## src/rtl/button_conditioner_pkg.sv

```systemverilog
// ============================================================================
// Module      : button_conditioner_pkg
// Description : Shared reset-FSM encodings, default timing constants and a
//               ceiling-log2 helper for the button conditioner.
// Revision    : 1.0 - initial release
// ============================================================================
`default_nettype none

package button_conditioner_pkg;

  typedef enum logic [1:0] {
    ST_POR    = 2'd0,
    ST_IDLE   = 2'd1,
    ST_HOLD   = 2'd2,
    ST_ACTIVE = 2'd3
  } rst_state_e;

  localparam int unsigned c_DEBOUNCE_DEFAULT = 100000;
  localparam int unsigned c_STRETCH_DEFAULT  = 1000;

  // Bits needed to hold values 0..value-1, never less than one.
  function automatic int unsigned f_clog2(input int unsigned value);
    int unsigned w;
    longint unsigned v;
    w = 0;
    v = 1;
    while (v < longint'(value)) begin
      v = v << 1;
      w++;
    end
    return (w == 0) ? 1 : w;
  endfunction

endpackage

`default_nettype wire

```

## src/rtl/button_channel.sv

```systemverilog
// ============================================================================
// Module      : button_channel
// Description : One active-low button: two-flop synchroniser, debounce
//               counter, press/release pulses and a sticky press flag.
// Revision    : 1.0 - initial release
// ============================================================================
`default_nettype none

module button_channel
  import button_conditioner_pkg::*;
#(
  parameter int unsigned DEBOUNCE_CYCLES = c_DEBOUNCE_DEFAULT
) (
  input  logic i_clk,
  input  logic i_rst_n,
  input  logic i_but,
  input  logic i_sticky_clr,
  output logic o_state,
  output logic o_state_nxt,
  output logic o_press,
  output logic o_release,
  output logic o_sticky
);

  localparam int unsigned        c_CW       = f_clog2(DEBOUNCE_CYCLES + 1);
  localparam logic [c_CW-1:0]    c_CNT_LAST = c_CW'(DEBOUNCE_CYCLES - 1);

  logic            r_sync1;
  logic            r_sync2;
  logic [c_CW-1:0] r_cnt;
  logic            r_state;
  logic            r_press;
  logic            r_release;
  logic            r_sticky;

  logic w_raw;
  logic w_diff;
  logic w_flip;

  assign w_raw  = ~r_sync2;
  assign w_diff = w_raw ^ r_state;
  assign w_flip = w_diff && (r_cnt == c_CNT_LAST);

  always_ff @(posedge i_clk or negedge i_rst_n) begin
    if (!i_rst_n) begin
      r_sync1   <= 1'b1;
      r_sync2   <= 1'b1;
      r_cnt     <= '0;
      r_state   <= 1'b0;
      r_press   <= 1'b0;
      r_release <= 1'b0;
      r_sticky  <= 1'b0;
    end else begin
      r_sync1   <= i_but;
      r_sync2   <= r_sync1;
      if (!w_diff || w_flip) begin
        r_cnt <= '0;
      end else begin
        r_cnt <= r_cnt + 1'b1;
      end
      r_state   <= r_state ^ w_flip;
      r_press   <= w_flip & w_raw;
      r_release <= w_flip & ~w_raw;
      // A press arriving with a clear keeps the flag set.
      r_sticky  <= r_press | (r_sticky & ~i_sticky_clr);
    end
  end

  assign o_state     = r_state;
  assign o_state_nxt = r_state ^ w_flip;
  assign o_press     = r_press;
  assign o_release   = r_release;
  assign o_sticky    = r_sticky;

endmodule

`default_nettype wire

```

## src/rtl/button_conditioner.sv

```systemverilog
// ============================================================================
// Module      : button_conditioner
// Description : Conditions NUM_BUTTONS active-low buttons and generates a
//               stretched, maskable CPU reset request. Optional long-press
//               qualification of the reset via BUTTON_LONGPRESS_RESET_EN.
// Revision    : 1.0 - initial release
// ============================================================================
`default_nettype none

module button_conditioner
  import button_conditioner_pkg::*;
#(
  parameter int unsigned            NUM_BUTTONS     = 2,
  parameter int unsigned            DEBOUNCE_CYCLES = c_DEBOUNCE_DEFAULT,
  parameter logic [NUM_BUTTONS-1:0] RESET_MASK      = 2'b11,
  parameter int unsigned            RESET_STRETCH   = c_STRETCH_DEFAULT,
  parameter int unsigned            HOLD_CYCLES     = 200000000
) (
  input  logic                   CLK_100MHz,
  input  logic                   RESET_N,
  input  logic [NUM_BUTTONS-1:0] BUT,
  output logic [NUM_BUTTONS-1:0] BTN_STATE,
  output logic [NUM_BUTTONS-1:0] BTN_PRESS,
  output logic [NUM_BUTTONS-1:0] BTN_RELEASE,
  output logic [NUM_BUTTONS-1:0] BTN_STICKY,
  input  logic [NUM_BUTTONS-1:0] STICKY_CLR,
  output logic                   RESET_REQ
);

  localparam int unsigned     c_SW           = f_clog2(RESET_STRETCH + 1);
  localparam logic [c_SW-1:0] c_STRETCH_LOAD = c_SW'(RESET_STRETCH);
  localparam logic [c_SW-1:0] c_STRETCH_ONE  = c_SW'(1);

  if (NUM_BUTTONS < 1 || NUM_BUTTONS > 16) begin : g_bad_num_buttons
    $error("NUM_BUTTONS must be 1..16");
  end
  if (DEBOUNCE_CYCLES < 1 || RESET_STRETCH < 1 || HOLD_CYCLES < 1) begin : g_bad_timing
    $error("DEBOUNCE_CYCLES, RESET_STRETCH and HOLD_CYCLES must be at least 1");
  end

  logic [NUM_BUTTONS-1:0] w_state_nxt;

  for (genvar g = 0; g < NUM_BUTTONS; g++) begin : g_channel
    button_channel #(
      .DEBOUNCE_CYCLES (DEBOUNCE_CYCLES)
    ) u_channel (
      .i_clk        (CLK_100MHz),
      .i_rst_n      (RESET_N),
      .i_but        (BUT[g]),
      .i_sticky_clr (STICKY_CLR[g]),
      .o_state      (BTN_STATE[g]),
      .o_state_nxt  (w_state_nxt[g]),
      .o_press      (BTN_PRESS[g]),
      .o_release    (BTN_RELEASE[g]),
      .o_sticky     (BTN_STICKY[g])
    );
  end

  // The next debounced level lets RESET_REQ rise on the same edge as BTN_STATE.
  logic w_masked_now;
  logic w_masked_nxt;
  assign w_masked_now = |(BTN_STATE & RESET_MASK);
  assign w_masked_nxt = |(w_state_nxt & RESET_MASK);

  rst_state_e      r_fsm;
  rst_state_e      w_fsm_nxt;
  logic [c_SW-1:0] r_stretch;
  logic [c_SW-1:0] w_stretch_nxt;
  logic            w_req;

`ifdef BUTTON_LONGPRESS_RESET_EN
  localparam int unsigned     c_HW        = f_clog2(HOLD_CYCLES + 1);
  localparam logic [c_HW-1:0] c_HOLD_LAST = c_HW'(HOLD_CYCLES - 1);
  logic [c_HW-1:0] r_hold;
  logic [c_HW-1:0] w_hold_nxt;
`endif

  always_ff @(posedge CLK_100MHz or negedge RESET_N) begin
    if (!RESET_N) begin
      r_fsm     <= ST_POR;
      r_stretch <= c_STRETCH_LOAD;
`ifdef BUTTON_LONGPRESS_RESET_EN
      r_hold    <= '0;
`endif
    end else begin
      r_fsm     <= w_fsm_nxt;
      r_stretch <= w_stretch_nxt;
`ifdef BUTTON_LONGPRESS_RESET_EN
      r_hold    <= w_hold_nxt;
`endif
    end
  end

  always_comb begin
    w_fsm_nxt     = r_fsm;
    w_stretch_nxt = r_stretch;
    w_req         = 1'b1;
`ifdef BUTTON_LONGPRESS_RESET_EN
    w_hold_nxt    = r_hold;
`endif
    case (r_fsm)
      ST_POR: begin
        if (r_stretch <= c_STRETCH_ONE) begin
          w_fsm_nxt     = ST_IDLE;
          w_stretch_nxt = '0;
        end else begin
          w_stretch_nxt = r_stretch - 1'b1;
        end
      end
      ST_IDLE: begin
        w_req = 1'b0;
        if (w_masked_nxt) begin
`ifdef BUTTON_LONGPRESS_RESET_EN
          w_fsm_nxt     = ST_HOLD;
          w_hold_nxt    = '0;
`else
          w_fsm_nxt     = ST_ACTIVE;
          w_stretch_nxt = c_STRETCH_LOAD;
`endif
        end
      end
`ifdef BUTTON_LONGPRESS_RESET_EN
      ST_HOLD: begin
        w_req = 1'b0;
        if (!w_masked_nxt) begin
          w_fsm_nxt  = ST_IDLE;
          w_hold_nxt = '0;
        end else if (r_hold == c_HOLD_LAST) begin
          w_fsm_nxt     = ST_ACTIVE;
          w_stretch_nxt = c_STRETCH_LOAD;
          w_hold_nxt    = '0;
        end else begin
          w_hold_nxt = r_hold + 1'b1;
        end
      end
`endif
      ST_ACTIVE: begin
        if (w_masked_now || w_masked_nxt) begin
          w_stretch_nxt = c_STRETCH_LOAD;
        end else if (r_stretch <= c_STRETCH_ONE) begin
          w_fsm_nxt     = ST_IDLE;
          w_stretch_nxt = '0;
        end else begin
          w_stretch_nxt = r_stretch - 1'b1;
        end
      end
      default: begin
        w_req     = 1'b0;
        w_fsm_nxt = ST_IDLE;
      end
    endcase
  end

  assign RESET_REQ = w_req;

endmodule

`default_nettype wire

```

## config.mk

```make
export PLATFORM = ihp-sg13g2
export DESIGN_NAME = button_conditioner
export DESIGN_NICKNAME = d
export VERILOG_FILES = /design/src/rtl/button_conditioner_pkg.sv /design/src/rtl/button_channel.sv /design/src/rtl/button_conditioner.sv
export SDC_FILE = /design/constraint.sdc
export NUM_CORES = 1
export LEC_CHECK = 0
export BUFFER_PORTS_ARGS = -buffer_cell sg13g2_buf_4
export CORE_UTILIZATION = 55
export CTS_CLUSTER_SIZE = 6
export DETAILED_ROUTE_END_ITERATION = 16
export PLACE_DENSITY_LB_ADDON = 0.15
export SLEW_MARGIN = 20
export SYNTH_ARGS = -nofsm -noshare
export SYNTH_HDL_FRONTEND = slang
export SYNTH_SLANG_ARGS = --single-unit
```

## constraint.sdc

```tcl
create_clock -name CLK_100MHz -period 2 [get_ports CLK_100MHz]
set_clock_uncertainty 0.05 [all_clocks]
set_input_delay 0.4 -clock CLK_100MHz [delete_from_list [all_inputs] [get_ports CLK_100MHz]]
set_output_delay 0.4 -clock CLK_100MHz [all_outputs]
set_load 0.03 [all_outputs]
```

==> metrics.txt, run 1 <==
status=finished with violations; failing checks=max-fanout violations; CP endpoint kind=flop; CP max stage cell=a221oi_1; multiplexer share of the synthesized area=0%; #FFs+latches synth=a little under 60; Synth Warn #=1; Total Power=between 2 and 3 mW; Netlist cell types=31; Slew headroom=between 80% and 90%; Critical Path Max Stage Delay=around 0.27 ns; CTS buffer count=17; GRT Total Usage=5.81%; Post-Route WL=6490 µm; cell area power density=457 mW/mm²; drt first pass iters=4; H-tree depth=4; Switching Share=about 14%; RD Place Congestion=0.458; port buffer count=14; Mapped Cells=~270; Tapcells=0; WL Metal3=approximately 2900 µm; layout net count=around 320; pin count of the biggest net entering global routing=17; FMAX=588 MHz; Post-CTS Setup Repair Bufs=0; Combinational Power Share=between 1.5 and 2%; DR WL/cell=approximately 21 µm; DRC viols=0; number of DRC markers in iteration 0=~110; CTS clk-pin slew, worst paths=about 0.030 ns; crit-path most repeated cell=a21oi_1; CP max FO=8; initial antenna violation count=0; power share of the clock group=a little over a third; design area=roughly 0.0056 mm²; Clock Latency Late Sink=0.32 ns; grt total ovfl=0; Pins Over Slew Limit=0; CTS tree=done; P_leak=about 220 nW; pre-CTS setup slack=between 0.3 and 0.4 ns; max-fanout violation count=1; sequential cell area fraction in the yosys report=57.6%; endpoints failing setup=0; CORE AREA=0.00853 mm²; Setup WS post-layout=between 0.2 and 0.3 ns; Post-DRT Antenna Nets=0; area delta synth->final=12.9%; DR vias/cell=a little under 6; commonest non-fill, non-tap cell in the layout=dfrbpq_1; synthesized area=approximately 0.0049 mm²; largest family of logic cells by synthesized area=simple AND/OR/NAND/NOR gates; Starting Density=between 50% and 60%; dpl cell area=about 0.005 mm²; global-route wire length before repair=11000 µm; row count=24; CTS sink cnt=58; RSZ-0062 raised after global routing=false; sw power=approximately 360 µW; Vias=approximately 1800; min-delay worst type=reg2reg; Flop pwr share=between 60% and 70%; Metal4 WL post-DR=around 37 µm; Final Instance Count excl. Fillers=313; clk root buf=buf_4; CTS Hold Bufs=0; Core Util, Final=between 60% and 70%; n_diodes=0; Worst Path Buf+Inv=1; Hold WS=approximately 0.14 ns; wire length on Metal2=~3600 µm; critical-path cell list=nor4_1 -> nor2b_1 -> nand3_1 -> a221oi_1 -> a21oi_2 -> buf_1 -> a21oi_1 -> a21oi_1; CTS Buffer Depth=2; placed insts=290; most frequent cells in the layout=dfrbpq_1, nor2_1, inv_1; Hold Fails Final Rpt=0; share of cells above drive strength 1=between 10% and 20%; width of the die=between 100 and 150 µm; slew of the pin with the lowest slew margin=0.282 ns; complex-gate fraction of the synthesized area=5.70%; vias in the first global route=1895; Resized Gates After CTS=0; Max-Cap Viols=0; Max rail drop VDD=between 4 and 5 mV; Syn Nets=278; Min Clock Period, post-route=about 1.7 ns; setup tns final=0 ns; Die Ht=approximately 130 µm; WP data arrival=approximately 1.9 ns; CP Launch Type=flop; post-synthesis simple-gate area fraction=22.1%; period utilization=85.0%; xor-xnor portion of the synthesized cell area=a little over a tenth; die area=about 0.017 mm²; dpl hpwl=a little under 5000 µm; total I/O pin count=15; Pint=between 2 and 2.5 mW; syn avg cell area=approximately 18 µm²; CP top delay family=simple AND/OR/NAND/NOR gates; Top Metal Used=Metal4; CP Class=reg2reg; CP required=2.15 ns
[synthesized netlist by cell type]
library cell / n / area, µm²
buf_1: 10 / 72.6
nor2b_1: 5 / 45.4
and2_1: 6 / 54.4
nor4_1: 4 / 43.5
a21oi_1: 7 / 63.5
and2_2: 1 / 10.9
nor3_1: 4 / 36.3
dfrbpq_1: 58 / 2840
xnor2_1: 15 / 218
nand4_1: 10 / 109
or2_1: 3 / 27.2
nor3_2: 1 / 16.3
nand2b_1: 3 / 27.2
nor2_2: 1 / 10.9
a21oi_2: 1 / 14.5
nor4_2: 3 / 65.3
or3_1: 1 / 12.7
nor2_1: 41 / 298
and3_1: 1 / 12.7
a22oi_1: 4 / 43.4
o21ai_1: 10 / 90.7
buf_8: 1 / 23.6
a21o_2: 1 / 14.5
nand3_1: 13 / 118
inv_1: 17 / 92.5
a221oi_1: 2 / 29.0
nand2_1: 22 / 160
buf_2: 1 / 9.07
xor2_1: 21 / 305
and4_1: 3 / 43.5
a21o_1: 2 / 25.4
[layer usage]
metal / vias up / track usage [%]
Metal5: - / 0
Metal4: 0 / 0
Metal3: 13 / 9.11
Metal2: 776 / 14.8
Metal1: 1028 / -
[worst paths after layout]
check | from | endpoint | slack, ns | cells after the start
setup / recovery | g_channel[0].u_channel.r_cnt[8] | r_stretch[7] | 0.30 | 8
hold / removal | g_channel[0].u_channel.r_sync1 | g_channel[0].u_channel.r_sync2 | 0.14 | 0
setup reg to reg | g_channel[0].u_channel.r_cnt[8] | r_stretch[7] | 0.30 | 8
hold reg to reg | g_channel[0].u_channel.r_sync1 | g_channel[0].u_channel.r_sync2 | 0.14 | 0
max in group asynchronous | RESET_N | g_channel[0].u_channel.r_cnt[0] | 1.15 | 3
min in group asynchronous | RESET_N | r_stretch[4] | 0.24 | 1
[logic make-up after synthesis]
kind of cell | after synthesis
AND/OR/NAND/NOR | 122
AO/OA/AOI/OAI | 27
flip-flops | 58
XOR/XNOR | 36
buffers and inverters | 29
[power groups by stage]
stage	Clock [mW]	Combinational (mW)	Sequential [mW]
2_1_floorplan	0	0.0146	1.59
3_3_place_gp	0	0.0412	1.59
3_5_place_dp	0	0.0415	1.59
4_1_cts	0.950	0.0421	1.57
5_1_grt	1.00	0.0466	1.57
6_report	0.933	0.0409	1.57
[flip-flops by register name, indices dropped and copies added, names as in the netlist]
signal                         cells
g_channel.u_channel.o_press        2
g_channel.u_channel.o_release      2
g_channel.u_channel.o_state        2
g_channel.u_channel.o_sticky       2
g_channel.u_channel.r_cnt         34
g_channel.u_channel.r_sync1        2
g_channel.u_channel.r_sync2        2
r_fsm                              2
r_stretch                         10
[layout make-up]
cell class	count	area (µm²)
inverter	17	92.5
sequential	58	2840
timing repair buffer	30	319
clock buffer	17	392
clock inverter	6	32.7
multi-input combinational	185	1890
fill	422	2960
Note: power is estimated with default switching activity, not from simulation.
==> inputs of run 2 (changes only) <==
--- a/config.mk
+++ b/config.mk
@@ -6,10 +6,11 @@
 export NUM_CORES = 1
 export LEC_CHECK = 0
 export BUFFER_PORTS_ARGS = -buffer_cell sg13g2_buf_4
+export CAP_MARGIN = 25
 export CORE_UTILIZATION = 55
 export CTS_CLUSTER_SIZE = 6
 export DETAILED_ROUTE_END_ITERATION = 16
-export PLACE_DENSITY_LB_ADDON = 0.15
+export PLACE_DENSITY = 0.76
 export SLEW_MARGIN = 20
 export SYNTH_ARGS = -nofsm -noshare
 export SYNTH_HDL_FRONTEND = slang
==> run 2 against run 1 <==
The flow still finishes with violations (max-fanout violations). Via count increased by 2.3%. Count of clock-buffer cells in the layout stayed put. Worst setup slack worse by 0.014 ns. Final cell count is 0.96% higher. Design area rose by 0.39%. Critical endpoint is now r_stretch[6].
==> metrics.txt, run 2 (same netlist as run 1, synthesis figures left out) <==
Post-DRT Antenna Nets=0 (unchanged); Pins Over Slew Limit=0 (unchanged); pre-CTS setup slack=0.289 ns (-0.0124 ns); CTS buffer count=17 (unchanged); Max rail drop VDD=2.31 mV (-51%); CP Launch Type=flop; GRT Total Usage=5.99% (+0.18 points); CTS clk-pin slew, worst paths=0.03 ns (about the same); Hold Fails Final Rpt=0 (unchanged); die area=0.0168 mm² (unchanged); CTS Buffer Depth=2 (unchanged); endpoints failing setup=0 (unchanged); n_diodes=0 (unchanged); CP endpoint kind=flop; CTS sink cnt=58 (unchanged); cell area power density=456 mW/mm² (about the same); Largest regs=g_channel.u_channel.r_cnt x34, r_stretch x10; worst hold stages=2 (+2); placed insts=293 (+1.0%); layout net count=318 (+0.95%); CTS Hold Bufs=0 (unchanged); DR vias/cell=5.88 (+1.3%); status=finished with violations; Clock Latency Late Sink=0.33 ns (about the same); Setup crit end=r_stretch[6]; Total Power=2.55 mW (+0.31%); dpl cell area=0.00517 mm² (+0.42%); Hold WS=0.138 ns (-0.00486 ns); pin count of the biggest net entering global routing=17 (unchanged); failing checks=max-fanout violations; CTS tree=done; DRC viols=0 (unchanged); grt total ovfl=0 (unchanged); Metal4 WL post-DR=91 µm (+150%); Core Util, Final=65.5% (+0.26 points); vias in the first global route=1925 (+1.6%); min-delay worst type=in2reg; P_leak=219 nW (+1.1%); slew of the pin with the lowest slew margin=0.264 ns (-0.0183 ns); FF-to-FF setup slack=0.28 ns (about the same); Vias=1858 (+2.3%); Post-Route WL=6650 µm (+2.5%); RD Place Congestion=0.474 (+3.5%); drt first pass iters=6 (+2); DR WL/cell=21.0 µm (+1.5%); CORE AREA=0.00853 mm² (unchanged); total I/O pin count=15 (unchanged); number of flip-flops in the largest register=34 (unchanged); r2r startpoint=g_channel[0].u_channel.o_state; clk root buf=buf_4; width of the die=130 µm (unchanged); Final Instance Count excl. Fillers=316 (+0.96%); commonest non-fill, non-tap cell in the layout=dfrbpq_1; number of DRC markers in iteration 0=138 (+29%); Setup crit start=g_channel[0].u_channel.o_state; FMAX=583 MHz (-0.84%); wire length on Metal2=3660 µm (+1.8%); CP max FO=8 (unchanged); global-route wire length before repair=11200 µm (+1.8%); Reg2Reg Depth=8 (unchanged); area delta synth->final=13.4%; CP Class=reg2reg; initial antenna violation count=0 (unchanged); port buffer count=14 (unchanged); Setup WS post-layout=0.285 ns (-0.0143 ns); most frequent cells in the layout=dfrbpq_1, nor2_1, inv_1; max-fanout violation count=1 (unchanged); Die Ht=130 µm (unchanged); Top Metal Used=Metal4; row count=24 (unchanged); Min Clock Period, post-route=1.72 ns (+0.0143 ns); RSZ-0062 raised after global routing=false; WL Metal3=2890 µm (+1.4%); worst r2r dst=r_stretch[6]; dpl hpwl=4850 µm (about the same); Slew headroom=89.5% (+0.73 points); design area=0.00559 mm² (+0.39%); H-tree depth=4 (unchanged); CP required=2.15 ns (about the same); Starting Density=57.8% (unchanged); Resized Gates After CTS=0 (unchanged); setup tns final=0 ns (unchanged); most flop-heavy register=g_channel.u_channel.r_cnt; WP data arrival=1.87 ns (+0.02 ns); Max-Cap Viols=0 (unchanged); Tapcells=0 (unchanged); period utilization=85.8% (+0.72 points); share of cells above drive strength 1=12.3% (-0.12 points); Post-CTS Setup Repair Bufs=0 (unchanged)
[run 2: cell types whose count changed in the layout (fill, tap and decap cells not counted)]
cell   previous run  this run
buf_1            16        19
[run 2: final cells by class]
class | count | area (µm²)
Timing Repair Buffer | 33 | 341
Inverter | 17 | 92.5
Sequential cell | 58 | 2840
Clock inverter | 6 | 32.7
Clock buffer | 17 | 392
Multi-Input combinational cell | 185 | 1890
Fill cell | 398 | 2940
[run 2: worst min path at each step]
stage	startpoint	slack, ns	to
after floorplan	g_channel[0].u_channel.r_sync1	0.13	g_channel[0].u_channel.r_sync2
after global placement	g_channel[1].u_channel.r_sync1	0.13	g_channel[1].u_channel.r_sync2
after detailed placement	g_channel[1].u_channel.r_sync1	0.13	g_channel[1].u_channel.r_sync2
after CTS	BUT[0]	0.13	g_channel[0].u_channel.r_sync1
after global routing	BUT[0]	0.11	g_channel[0].u_channel.r_sync1
final	BUT[0]	0.14	g_channel[0].u_channel.r_sync1
[run 2: layer usage]
metal   track usage, %  vias up
Metal1               -     1036
Metal2            15.6      796
Metal3            9.13       26
Metal4               0        0
Metal5               0        -
[run 2: critical path, stage by stage (launching register included)]
cell and delay (ns):
dfrbpq_1 0.27, xnor2_1 0.17, nor2b_1 0.13, nand3_1 0.22, a221oi_1 0.28, a21oi_2 0.16
buf_1 0.17, a21oi_1 0.10, a21oi_1 0.04
[run 2: power breakdown]
part           internal [mW]  switching (mW)  total (mW)
registers               1.56         0.00766        1.57
clock network          0.610           0.328       0.939
logic                 0.0158          0.0269      0.0427
==> inputs of run 3 (changes only) <==
--- a/config.mk
+++ b/config.mk
@@ -7,10 +7,9 @@
 export LEC_CHECK = 0
 export BUFFER_PORTS_ARGS = -buffer_cell sg13g2_buf_4
 export CAP_MARGIN = 25
-export CORE_UTILIZATION = 55
+export CORE_UTILIZATION = 35
 export CTS_CLUSTER_SIZE = 6
 export DETAILED_ROUTE_END_ITERATION = 16
-export PLACE_DENSITY = 0.76
 export SLEW_MARGIN = 20
 export SYNTH_ARGS = -nofsm -noshare
 export SYNTH_HDL_FRONTEND = slang
==> run 3 against run 2 <==
Sequential share of layout area rose by 0.13 points. Sequential power about the same. The run still ends with max-fanout violations unresolved. Via count shrank 0.27%.
==> metrics.txt, run 3 (same netlist as run 1, synthesis figures left out) <==
RD Place Congestion=0.448 (-5.6%); GR Layer Usage Metal4=0% (unchanged); P_leak=545 nW (+150%); Die Ht=154 µm (+19%); failing checks=max-fanout violations; layout net count=316 (-0.63%); Max rail drop VDD=4.72 mV (+100%); max-fanout violation count=1 (unchanged); Post-DRT Antenna Nets=0 (unchanged); width of the die=154 µm (+19%); H-tree depth=4 (unchanged); vias in the first global route=2004 (+4.1%); n_diodes=0 (unchanged); Hold Path End=g_channel[0].u_channel.r_sync1; fillers=847 (+110%); GRT Total Usage=4.44% (-1.5 points); Pins Over Slew Limit=0 (unchanged); DR WL/cell=21.8 µm (+3.6%); number of flip-flops in the largest register=34 (unchanged); CTS clk-pin slew, worst paths=0.03 ns (about the same); cell area power density=458 mW/mm² (+0.43%); Top Usage Layer GRT=Metal2; die area=0.0236 mm² (+40%); min-delay worst type=in2reg; worst hold stages=2 (unchanged); Largest regs=g_channel.u_channel.r_cnt x34, r_stretch x10; Slew headroom=89.0% (-0.48 points); clk root buf=buf_4; WP data arrival=1.86 ns (about the same); Min Clock Period, post-route=1.70 ns (-0.0108 ns); Post-CTS Setup Repair Bufs=0 (unchanged); CP endpoint kind=flop; total I/O pin count=15 (unchanged); port buffer count=14 (unchanged); CTS Buffer Depth=2 (unchanged); dpl hpwl=5000 µm (+3.1%); commonest non-fill, non-tap cell in the layout=dfrbpq_1; global-route wire length before repair=11800 µm (+4.7%); Hold Fails Final Rpt=0 (unchanged); setup tns final=0 ns (unchanged); GR Util Metal2=10.9% (-4.8 points); row count=31 (+29%); CP max FO=8 (unchanged); Starting Density=35.7% (-22 points); FF-to-FF setup slack=0.30 ns (about the same); area delta synth->final=13.1%; grt total ovfl=0 (unchanged); slew of the pin with the lowest slew margin=0.276 ns (+0.0121 ns); DR vias/cell=5.90 (+0.37%); DRC viols=0 (unchanged); Total Power=2.56 mW (+0.17%); CP Class=reg2reg; status=finished with violations; CTS Hold Bufs=0 (unchanged); Tapcells=0 (unchanged); CTS tree=done; Post-Route WL=6840 µm (+2.9%); FMAX=587 MHz (+0.63%); Metal3 GRT Util=7.29% (-1.8 points); Max-Cap Viols=0 (unchanged); CP required=2.15 ns (about the same); most frequent cells in the layout=dfrbpq_1, nor2_1, inv_1; number of DRC markers in iteration 0=115 (-17%); CTS buffer count=17 (unchanged); share of cells above drive strength 1=12.4% (+0.079 points); Resized Gates After CTS=0 (unchanged); Clock Latency Late Sink=0.33 ns (about the same); period utilization=85.2% (-0.54 points); RSZ-0062 raised after global routing=false; drt first pass iters=4 (-2); r2r startpoint=g_channel[0].u_channel.o_state; Vias=1853 (-0.27%); worst r2r dst=r_stretch[8]; endpoints failing setup=0 (unchanged); most flop-heavy register=g_channel.u_channel.r_cnt; pin count of the biggest net entering global routing=17 (unchanged); CTS sink cnt=58 (unchanged); hold wc startpoint=BUT[0]; CORE AREA=0.0138 mm² (+62%); CP Launch Type=flop; Reg2Reg Depth=8 (unchanged); initial antenna violation count=0 (unchanged)
run 3: cell count changes in the layout (fill, tap and decap cells not counted), sizes merged:
cell / before / now
buf: 50 / 48
run 3: per-layer routing:
metal	part of all wire (%)	wire length, µm
Metal4	0.69	47
Metal5	0	0
Metal2	54	3700
Metal3	45	3100
run 3: worst max-delay path by stage:
stage / slack [ns] / from / depth (start not counted) / endpoint
3_5_place_dp: 0.31 / g_channel[0].u_channel.o_state / 8 / r_stretch[8]
6_report: 0.30 / g_channel[0].u_channel.o_state / 8 / r_stretch[8]
3_3_place_gp: 0.35 / g_channel[0].u_channel.o_state / 8 / r_stretch[8]
4_1_cts: 0.30 / g_channel[0].u_channel.o_state / 8 / r_stretch[8]
5_1_grt: 0.13 / g_channel[0].u_channel.o_state / 8 / r_stretch[8]
2_1_floorplan: 0.58 / g_channel[1].u_channel.r_cnt[0] / 9 / r_stretch[3]
run 3: power breakdown:
part / switching, mW / total (mW) / internal (mW)
clock: 0.333 / 0.944 / 0.610
combinational: 0.0269 / 0.0424 / 0.0155
sequential: 0.00753 / 1.57 / 1.56
total: 0.368 / 2.56 / 2.19
run 3: per-stage QoR:
| step | instances | hold WS [ns] | utilization, % | instance area [µm²] | setup WS (ns) |
|---|---|---|---|---|---|
| after global placement | 291 | 0.148 | 37.3 | 5150 | 0.347 |
| after detailed placement | 291 | 0.148 | 37.3 | 5150 | 0.306 |
| after floorplan | 272 | 0.134 | - | 4930 | 0.578 |
| after global routing | 314 | 0.111 | 40.3 | 5580 | 0.129 |
| final | 314 | 0.139 | 40.3 | 5580 | 0.296 |
| after CTS | 314 | 0.126 | 40.3 | 5580 | 0.299 |
run 3: area by class of cell:
class,count,area [µm²],share of cell area (%)
flip-flops and latches,58,2840,50.9
inverters,17,92.5,1.66
clock inverters,6,32.7,0.585
clock buffers,17,392,7.02
multi-input cells,185,1890,34.0
repair buffers,31,327,5.85
run 3: worst max-delay path: stages (launching register included):
cell	delay, ns
dfrbpq_1	0.27
xnor2_1	0.17
nor2b_1	0.13
nand3_1	0.22
a221oi_1	0.28
a21oi_2	0.16
buf_1	0.16
a21oi_1	0.09
a21oi_1	0.04
